==> config.mk <==
export PLATFORM = asap7
export DESIGN_NAME = led_rate_controller
export DESIGN_NICKNAME = d
export VERILOG_FILES = /design/src/rtl/led_pkg.sv /design/src/rtl/switch_debouncer.sv /design/src/rtl/led_rate_controller.sv
export SDC_FILE = /design/constraint.sdc
export NUM_CORES = 1
export LEC_CHECK = 0
export ABC_CLOCK_PERIOD_IN_PS = 350
export CAP_MARGIN = 20
export CORE_MARGIN = 1.5
export CORE_UTILIZATION = 35
export CORNER = TC
export DETAILED_ROUTE_END_ITERATION = 8
export DONT_BUFFER_PORTS = 1
export PLACE_DENSITY = 0.62
export SKIP_CTS_REPAIR_TIMING = 1
export SYNTH_ARGS = -nofsm -noshare
export SYNTH_HDL_FRONTEND = slang
export SYNTH_HIERARCHICAL = 1
export SYNTH_MINIMUM_KEEP_SIZE = 0
export SYNTH_SLANG_ARGS = --single-unit
==> constraint.sdc <==
# times in ps, capacitances in fF
create_clock -name i_clk -period 350 [get_ports i_clk]
set_input_delay 105 -clock i_clk [delete_from_list [all_inputs] [get_ports i_clk]]
set_output_delay 105 -clock i_clk [all_outputs]
set_load 2 [all_outputs]
==> src/rtl/led_pkg.sv <==
// Shared encodings for LED blocks: rate selects, controller states and the
// helper that maps a rate select onto its tick limit.
package led_pkg;

    typedef enum logic [1:0] {
        RATE_1HZ   = 2'b00,
        RATE_10HZ  = 2'b01,
        RATE_100HZ = 2'b10,
        RATE_OFF   = 2'b11
    } rate_e;

    typedef enum logic [1:0] {
        S_BLINK  = 2'b00,
        S_OFF    = 2'b01,
        S_RELOAD = 2'b10
    } state_e;

    localparam int unsigned C_CNT_W = 32;

    // RATE_OFF never counts, so it shares the 1 Hz limit as a harmless default.
    function automatic logic [C_CNT_W-1:0] rate_limit(
        input rate_e              rate,
        input logic [C_CNT_W-1:0] cnt_1hz,
        input logic [C_CNT_W-1:0] cnt_10hz,
        input logic [C_CNT_W-1:0] cnt_100hz
    );
        case (rate)
            RATE_10HZ:  return cnt_10hz;
            RATE_100HZ: return cnt_100hz;
            default:    return cnt_1hz;
        endcase
    endfunction

endpackage

==> src/rtl/switch_debouncer.sv <==
// Two-flop synchronizer followed by a stability counter; the stable level only
// follows the switch after it has held a new level for C_DEBOUNCE_COUNT cycles.
module switch_debouncer
    import led_pkg::*;
#(
    parameter int unsigned C_DEBOUNCE_COUNT = 500000
) (
    input  logic i_clk,
    input  logic i_rst_n,
    input  logic i_switch,
    output logic o_stable
);

    localparam logic [C_CNT_W-1:0] L_TERM = 32'(C_DEBOUNCE_COUNT - 1);

    logic               r_sync1;
    logic               r_sync2;
    logic               r_stable;
    logic [C_CNT_W-1:0] r_cnt;

    // Any sample that agrees with the stable level restarts the qualification window.
    always_ff @(posedge i_clk or negedge i_rst_n) begin
        if (!i_rst_n) begin
            r_sync1  <= 1'b0;
            r_sync2  <= 1'b0;
            r_stable <= 1'b0;
            r_cnt    <= '0;
        end else begin
            r_sync1 <= i_switch;
            r_sync2 <= r_sync1;
            if (r_sync2 != r_stable) begin
                if (r_cnt == L_TERM) begin
                    r_stable <= r_sync2;
                    r_cnt    <= '0;
                end else begin
                    r_cnt <= r_cnt + 1'b1;
                end
            end else begin
                r_cnt <= '0;
            end
        end
    end

    assign o_stable = r_stable;

endmodule

==> src/rtl/led_rate_controller.sv <==
// Blinks an LED at a rate picked by two debounced switches; any change of the
// debounced select passes through a one-cycle reload state that restarts the period.
module led_rate_controller
    import led_pkg::*;
#(
    parameter int unsigned C_CLK_COUNT_1HZ   = 50000000,
    parameter int unsigned C_CLK_COUNT_10HZ  = 5000000,
    parameter int unsigned C_CLK_COUNT_100HZ = 500000,
    parameter int unsigned C_DEBOUNCE_COUNT  = 500000
) (
    input  logic       i_clk,
    input  logic       i_rst_n,
    input  logic       i_switch_1,
    input  logic       i_switch_2,
    output logic       o_led,
    output logic [1:0] o_rate,
    output logic       o_tick
);

    logic               w_stable_1;
    logic               w_stable_2;
    rate_e              w_sel;
    logic [C_CNT_W-1:0] w_limit;

    state_e             r_state;
    state_e             w_state_nxt;
    rate_e              r_rate;
    rate_e              w_rate_nxt;
    logic [C_CNT_W-1:0] r_cnt;
    logic [C_CNT_W-1:0] w_cnt_nxt;
    logic               r_led;
    logic               w_led_nxt;
    logic               r_tick;
    logic               w_tick_nxt;

    switch_debouncer #(.C_DEBOUNCE_COUNT(C_DEBOUNCE_COUNT)) u_deb_1 (
        .i_clk    (i_clk),
        .i_rst_n  (i_rst_n),
        .i_switch (i_switch_1),
        .o_stable (w_stable_1)
    );

    switch_debouncer #(.C_DEBOUNCE_COUNT(C_DEBOUNCE_COUNT)) u_deb_2 (
        .i_clk    (i_clk),
        .i_rst_n  (i_rst_n),
        .i_switch (i_switch_2),
        .o_stable (w_stable_2)
    );

    assign w_sel   = rate_e'({w_stable_2, w_stable_1});
    assign w_limit = rate_limit(r_rate, 32'(C_CLK_COUNT_1HZ), 32'(C_CLK_COUNT_10HZ),
                                32'(C_CLK_COUNT_100HZ));

    always_ff @(posedge i_clk or negedge i_rst_n) begin
        if (!i_rst_n) begin
            r_state <= S_BLINK;
        end else begin
            r_state <= w_state_nxt;
        end
    end

    always_comb begin
        w_state_nxt = r_state;
        if (w_sel != r_rate) begin
            w_state_nxt = S_RELOAD;
        end else begin
            case (r_state)
                S_RELOAD: w_state_nxt = (r_rate == RATE_OFF) ? S_OFF : S_BLINK;
                S_OFF:    w_state_nxt = S_OFF;
                default:  w_state_nxt = S_BLINK;
            endcase
        end
    end

    // The cycle leaving S_RELOAD already counts, so the first toggle lands limit cycles after reload.
    always_comb begin
        w_rate_nxt = r_rate;
        w_cnt_nxt  = r_cnt;
        w_led_nxt  = r_led;
        w_tick_nxt = 1'b0;
        case (w_state_nxt)
            S_RELOAD: begin
                w_rate_nxt = w_sel;
                w_cnt_nxt  = '0;
                w_led_nxt  = 1'b0;
            end
            S_OFF: begin
                w_cnt_nxt = '0;
                w_led_nxt = 1'b0;
            end
            default: begin
                if (r_cnt == w_limit - 32'd1) begin
                    w_cnt_nxt  = '0;
                    w_led_nxt  = ~r_led;
                    w_tick_nxt = 1'b1;
                end else begin
                    w_cnt_nxt = r_cnt + 32'd1;
                end
            end
        endcase
    end

    always_ff @(posedge i_clk or negedge i_rst_n) begin
        if (!i_rst_n) begin
            r_rate <= RATE_1HZ;
            r_cnt  <= '0;
            r_led  <= 1'b0;
            r_tick <= 1'b0;
        end else begin
            r_rate <= w_rate_nxt;
            r_cnt  <= w_cnt_nxt;
            r_led  <= w_led_nxt;
            r_tick <= w_tick_nxt;
        end
    end

    assign o_led  = r_led;
    assign o_rate = r_rate;
    assign o_tick = r_tick;

endmodule

==> metrics.md, run 1 <==
| Metric | Value |
|---|---|
| Share of Yosys cell area claimed by the top area cell type | `around half` |
| Clk pin slew, worst setup/hold paths | `between 30 and 40 ps` |
| CTS Buf Count | `9` |
| WL/cell | `between 1.5 and 2 um` |
| Pin count of the biggest net entering global routing | `approximately 110` |
| CP most frequent cell | `OR4x1` |
| Worst path required time | `403 ps` |
| Area Growth Syn to Fin | `14.07%` |
| Cell Chain, Critical Path | `OR4x1, OR4x1, OR2x6, OR3x1, XOR2x2, AND2x2` |
| Post-Route WL | `1.504 mm` |
| Commonest non-fill, non-tap cells in the layout | `108 x DFFASRHQNx1, 108 x TIEHIx1, 60 x AND3x1` |
| Clock sinks | `108` |
| Final Slew Violations | `0` |
| Unrepaired setup endpoints after global routing | `false` |
| Die H | `between 15 and 20 um` |
| Setup TNS | `0 ps` |
| Final HPWL DP | `1.076 mm` |
| Final period utilization | `between 90% and 100%` |
| Root buf cell | `BUFx4` |
| Crit. End Element | `flip-flop` |
| Synth area leaders | `DFFASRHQNx1 49%, AND3x1 6.3%, OR4x1 5.8%` |
| Number of global-route vias before repair | `between 5000 and 6000` |
| CP max stage cell | `DFFASRHQNx1` |
| Grt ovf | `0` |
| Number of diodes | `0` |
| Fmax | `roughly 3000 MHz` |
| Buffers added on ports | `0` |
| Finish-stage setup viols | `0` |
| Multi-input gate area in the final layout | `a little under 40 sq um` |
| Nets | `between 600 and 700` |
| Worst ir drop on vdd | `about 1800 uV` |
| CTS tree | `done` |
| CP Launch Type | `flip-flop` |
| DR WL M4 | `between 90 and 100 um` |
| Fraction of layout cells with a size suffix above 1 | `between 20% and 30%` |
| Post-DRT Antenna Nets | `0` |
| Pwr dens | `between 4000 and 5000 nW/um^2` |
| Vias per cell | `just over 7` |
| Reg2reg start | `r_cnt[8]$_DFF_PN0_` |
| Post-synth top flop | `DFFASRHQNx1` |
| Mapped Area | `83.02 sq um` |
| Cell variety after synth | `32` |
| Core area | `~230 sq um` |
| Async S/R FF share, synth | `between 90% and 100%` |
| WL M2 | `632 um` |
| Leakage | `approximately 0.07 uW` |
| CTS H-tree depth | `3` |
| Rel. slew slack | `approximately 43%` |
| Non-filler cells, final | `between 800 and 900` |
| Total number of vias | `5737` |
| Dominant cell type by area after synthesis | `DFFASRHQNx1` |
| Crit Path Max Fanout | `7` |
| Critical Path AT | `roughly 390 ps` |
| Worst Tran Pin Value | `around 180 ps` |
| IO Pins | `8` |
| Yosys warns | `34` |
| Pre-antenna DRT Iters | `4` |
| M3 wire len | `approximately 760 um` |
| Clock skew | `approximately 6.0 ps` |
| Syn Inst Count | `between 500 and 600` |
| RD Place Congestion | `between 0.5 and 0.6` |
| Synthesized area per cell | `0.1518 sq um` |
| DRT iter0 DRCs | `between 100 and 150` |
| Critical path class | `reg2reg` |
| Hold Fails Final Rpt | `0` |
| Status | `complete, no violations` |
| Seq/Total Area, Yosys | `between 40% and 50%` |
| Fillers | `between 1000 and 1500` |
| Clock tree buffer depth | `2` |
| Worst slack at placement | `approximately 15 ps` |
| Register area | `about 40 sq um` |
| FF-to-FF End | `r_cnt[30]$_DFF_PN0_` |
| Cell Count Post-Placement | `788` |
| First-pass GRT wire length | `about 2.5 mm` |
| Initial Util | `~36%` |
| Placement Rows | `56` |
| Drt drc | `0` |
| Die span in x | `approximately 18 um` |
| Die area | `between 300 and 400 sq um` |
| HP Class | `in2async` |
| Critical Path Max Stage Delay | `around 76 ps` |
| Synth Register Bits | `about 110` |
| Total GRT Usage | `roughly 5.4%` |
| Worst-Skew Late Latency | `about 69 ps` |
| Worst-case reg-to-reg path depth | `6` |
| Reg-to-reg slack, setup | `between 10 and 15 ps` |
| Setup WS post-layout | `about 11 ps` |
| Maxcap violations | `0` |
| Min Tclk post-route | `about 340 ps` |
[flip-flops by register name (all words and copies together) (netlist names)]
name              flops
r_cnt                32
u_deb_1/r_cnt        32
u_deb_2/r_cnt        32
o_rate                2
r_state               2
o_led                 1
o_tick                1
u_deb_1/o_stable      1
u_deb_1/r_sync1       1
u_deb_1/r_sync2       1
u_deb_2/o_stable      1
u_deb_2/r_sync1       1
u_deb_2/r_sync2       1
[through the flow]
stage               util, %  total power (uW)  hold slack [ps]  cell area, sq um
floorplan                 -             233.2            46.63             87.61
global placement      40.06             236.1            49.21             92.89
detailed placement    40.06             236.4            48.98             92.89
CTS                   40.79             432.6            6.122             94.60
global route          40.84             444.5            5.770             94.70
finish                40.84             429.2            8.878             94.70
[worst max-delay path by stage]
stage          cells past startpoint  slack, ps                from             endpoint
2_1_floorplan                      8          3  r_cnt[0]$_DFF_PN0_  r_cnt[30]$_DFF_PN0_
3_3_place_gp                       7         20  r_cnt[3]$_DFF_PN0_  r_cnt[18]$_DFF_PN0_
3_5_place_dp                       7         15  r_cnt[3]$_DFF_PN0_  r_cnt[18]$_DFF_PN0_
4_1_cts                            7         10  r_cnt[3]$_DFF_PN0_  r_cnt[18]$_DFF_PN0_
5_1_grt                            6          4  r_cnt[8]$_DFF_PN0_  r_cnt[30]$_DFF_PN0_
6_report                           6         11  r_cnt[8]$_DFF_PN0_  r_cnt[30]$_DFF_PN0_
[per-layer routing]
metal,track usage (%),part of all wire [%]
M2,13.42,42
M3,10.63,50
M4,1.244,6.3
M5,1.163,1.2
M6,0,0
M7,0,0
[critical path: cells and delay by family, from the launching register on]
family | cells | cell delay (ps)
xor gates and xnor gates | 1 | 39
DFF | 1 | 76
and+or+nand+nor | 5 | 208
[cells by family (layout without fill, tap and decap cells)]
| logic type | Yosys count | count (layout) | synth area share, % |
|---|---|---|---|
| AND/OR/NAND/NOR | 301 | 301 | 34.02 |
| flip-flops | 108 | 108 | 49.32 |
| AO/OA/AOI/OAI | 63 | 64 | 8.816 |
| buffers and inverters | 53 | 92 | 4.022 |
| XOR/XNOR | 19 | 19 | 3.671 |
| other | 3 | 108 | 0.1581 |
[Yosys cell counts (7+ instances only)]
cell,instances
OR2x2,18
AO21x1,7
OA211x2,14
AND3x2,7
AOI21x1,11
AND3x1,60
NAND2x1,53
INVx1,31
AND2x2,20
DFFASRHQNx1,108
OR3x1,37
XOR2x2,16
OR5x1,13
BUFx2,14
OAI21x1,20
OR4x1,47
AND4x1,16
NOR2x1,21
[layout make-up]
class | count | share of cell area [%]
Sequential cell | 108 | 43.23
Multi-Input combinational cell | 384 | 40.88
Tie cell | 108 | 4.988
Timing Repair Buffer | 45 | 4.157
Tap cell | 112 | 3.449
Inverter | 32 | 1.493
Clock buffer | 11 | 1.401
Clock inverter | 4 | 0.4003
[where the power goes]
part           leakage (uW)  switching, uW  total (uW)  internal [uW]
clock network       0.00215            123         200           77.1
logic                0.0525           15.7        21.7           6.00
registers            0.0156           1.42         208            206
total                0.0702            140         429            289
Note: power is estimated with default switching activity, not from simulation.
==> inputs of run 2 (changes only) <==
Settings changed: CAP_MARGIN 20 to unset, CORE_UTILIZATION 35 to 50, PLACE_DENSITY 0.62 to 0.79.
==> run 2 against run 1 <==
Compared with the run above: global-route usage up 1.8 points; largest power group unchanged; first-iteration DRC count up 13%; cell count down 2.6%; flip-flop and latch count unchanged; clock-buffer cell count down 2; worst setup slack worse by 3.4 ps; sequential share of layout area up 0.34 points; combinational power about the same; critical endpoint unchanged; register-to-register slack worse by 3 ps; die area down 25%; routed wire length down 2.0%.
==> metrics.md, run 2 (synthesis gave the netlist of run 1 again) <==
| Metric | Value |
|---|---|
| Comb pwr share | `5.1% (about the same)` |
| IO Pins | `8 (unchanged)` |
| Worst Tran Pin Value | `209.2 ps (+27.49 ps)` |
| CP Launch Type | `flip-flop` |
| Worst slack at placement | `16.03 ps (+1.230 ps)` |
| Clock power frac | `45.8% (-0.7 points)` |
| Placement Rows | `47 (-16%)` |
| Total number of vias | `5799 (+1.1%)` |
| Final period utilization | `97.72% (+0.96 points)` |
| Clk pin slew, worst setup/hold paths | `34 ps (about the same)` |
| Commonest non-fill, non-tap cells in the layout | `108 x DFFASRHQNx1, 108 x TIEHIx1, 60 x AND3x1` |
| Crit. End Element | `flip-flop` |
| DRT iter0 DRCs | `131 (+13%)` |
| Area Growth Syn to Fin | `13.19%` |
| Fillers | `836 (-25%)` |
| Setup WS post-layout | `7.969 ps (-3.375 ps)` |
| Die area | `252.3 sq um (-25%)` |
| Min Tclk post-route | `342.0 ps (+3.375 ps)` |
| Final Slew Violations | `0 (unchanged)` |
| Vias per cell | `7.406 (+3.8%)` |
| Worst-Skew Late Latency | `69 ps (about the same)` |
| Drt drc | `0 (unchanged)` |
| CTS H-tree depth | `3 (unchanged)` |
| Die H | `15.89 um (-14%)` |
| Buffers added on ports | `0 (unchanged)` |
| Worst ir drop on vdd | `1769 uV (+1.1%)` |
| Die span in x | `15.89 um (-14%)` |
| Clock sinks | `108 (unchanged)` |
| Largest registers | `r_cnt x32, u_deb_1/r_cnt x32, u_deb_2/r_cnt x32` |
| Leakage | `0.06929 uW (-1.3%)` |
| CTS Buf Count | `9 (unchanged)` |
| First-pass GRT wire length | `2.417 mm (-3.0%)` |
| Critical Path AT | `397 ps (+5 ps)` |
| Maxcap violations | `0 (unchanged)` |
| Post-Route WL | `1.474 mm (-2.0%)` |
| HP Class | `in2async` |
| Number of global-route vias before repair | `5277 (+2.0%)` |
| Pwr dens | `4500 nW/um^2 (-0.71%)` |
| Sw frac | `35.74% (+3.2 points)` |
| Crit Path Max Fanout | `7 (unchanged)` |
| Number of diodes | `0 (unchanged)` |
| Internal | `271.6 uW (-6.1%)` |
| Root buf cell | `BUFx4` |
| Unrepaired setup endpoints after global routing | `false` |
| Fraction of layout cells with a size suffix above 1 | `20.75% (-0.34 points)` |
| Hold Fails Final Rpt | `0 (unchanged)` |
| Clock tree buffer depth | `2 (unchanged)` |
| CTS tree | `done` |
| Critical path class | `reg2reg` |
| RD Place Congestion | `0.5881 (+4.1%)` |
| Total GRT Usage | `7.252% (+1.8 points)` |
| Setup TNS | `0 ps (unchanged)` |
| Pre-antenna DRT Iters | `4 (unchanged)` |
| Fmax | `2924 MHz (-0.99%)` |
| Pin count of the biggest net entering global routing | `109 (unchanged)` |
| Seq pwr share | `49.1% (+0.7 points)` |
| Post-DRT Antenna Nets | `0 (unchanged)` |
| Clock skew | `5.652 ps (-0.3863 ps)` |
| Final HPWL DP | `1.044 mm (-3.0%)` |
| Grt ovf | `0 (unchanged)` |
| Status | `complete, no violations` |
| Finish-stage setup viols | `0 (unchanged)` |
| WL/cell | `1.883 um (+0.63%)` |
| Nets | `688 (-0.58%)` |
| Sw power | `151.1 uW (+8.2%)` |
| Worst path required time | `405 ps (about the same)` |
| Initial Util | `50.90% (+15 points)` |
| Rel. slew slack | `34.62% (-8.6 points)` |
| Core area | `163.1 sq um (-30%)` |
## run 2: metal layers
metal  wire (um)  GRT usage (%)  up-vias
M1             -              -     2126
M2           550          17.08     3283
M3           765          14.80      365
M4           132          1.341       23
M5            24          2.142        2
M6             0              0        0
M7             0              0        -
## run 2: metrics by stage
stage / power, uW / instances / hold slack, ps / cell area (sq um) / util, %
4_1_cts: 424.9 / 781 / 4.201 / 93.79 / 57.51
3_5_place_dp: 235.9 / 765 / 49.21 / 91.93 / 56.37
3_3_place_gp: 235.5 / 765 / 49.26 / 91.93 / 56.37
5_1_grt: 438.1 / 783 / 0.08833 / 93.97 / 57.62
6_report: 422.9 / 783 / 6.371 / 93.97 / 57.62
2_1_floorplan: 233.2 / 652 / 46.63 / 87.61 / -
## run 2: final cells by class
type | instances | area [sq um] | area share [%]
clock inverters | 7 | 0.9477 | 1.009
repair buffers | 41 | 3.572 | 3.801
tie cells | 108 | 4.724 | 5.027
well taps | 94 | 2.741 | 2.917
multi-input cells | 384 | 38.71 | 41.19
inverters | 32 | 1.414 | 1.505
flip-flops and latches | 108 | 40.94 | 43.57
clock buffers | 9 | 0.9185 | 0.9775
## run 2: worst paths after layout
path,from,to,cells past startpoint,slack [ps]
max,r_cnt[8]$_DFF_PN0_,r_cnt[30]$_DFF_PN0_,6,8
min,i_rst_n,r_cnt[16]$_DFF_PN0_,0,6
max reg2reg,r_cnt[8]$_DFF_PN0_,r_cnt[30]$_DFF_PN0_,6,8
min reg2reg,u_deb_1/r_sync1$_DFF_PN0_,u_deb_1/r_sync2$_DFF_PN0_,1,46
max in group asynchronous,i_rst_n,u_deb_2/r_cnt[29]$_DFF_PN0_,0,275
min in group i_clk,i_switch_1,u_deb_1/r_sync1$_DFF_PN0_,0,15
## run 2: power by group through the flow
stage	clock (uW)	combinational [uW]	sequential, uW
after CTS	197	20.7	208
after detailed placement	0	20.6	215
after global routing	207	23.0	208
after floorplan	0	17.2	216
final	194	21.5	208
after global placement	0	20.3	215
## run 2: worst max-delay path: stages, from the launching register on
cell and delay [ps]:
DFFASRHQNx1 77, OR4x1 49, OR4x1 62, OR2x6 39, OR3x1 41, XOR2x2 39
AND2x2 19
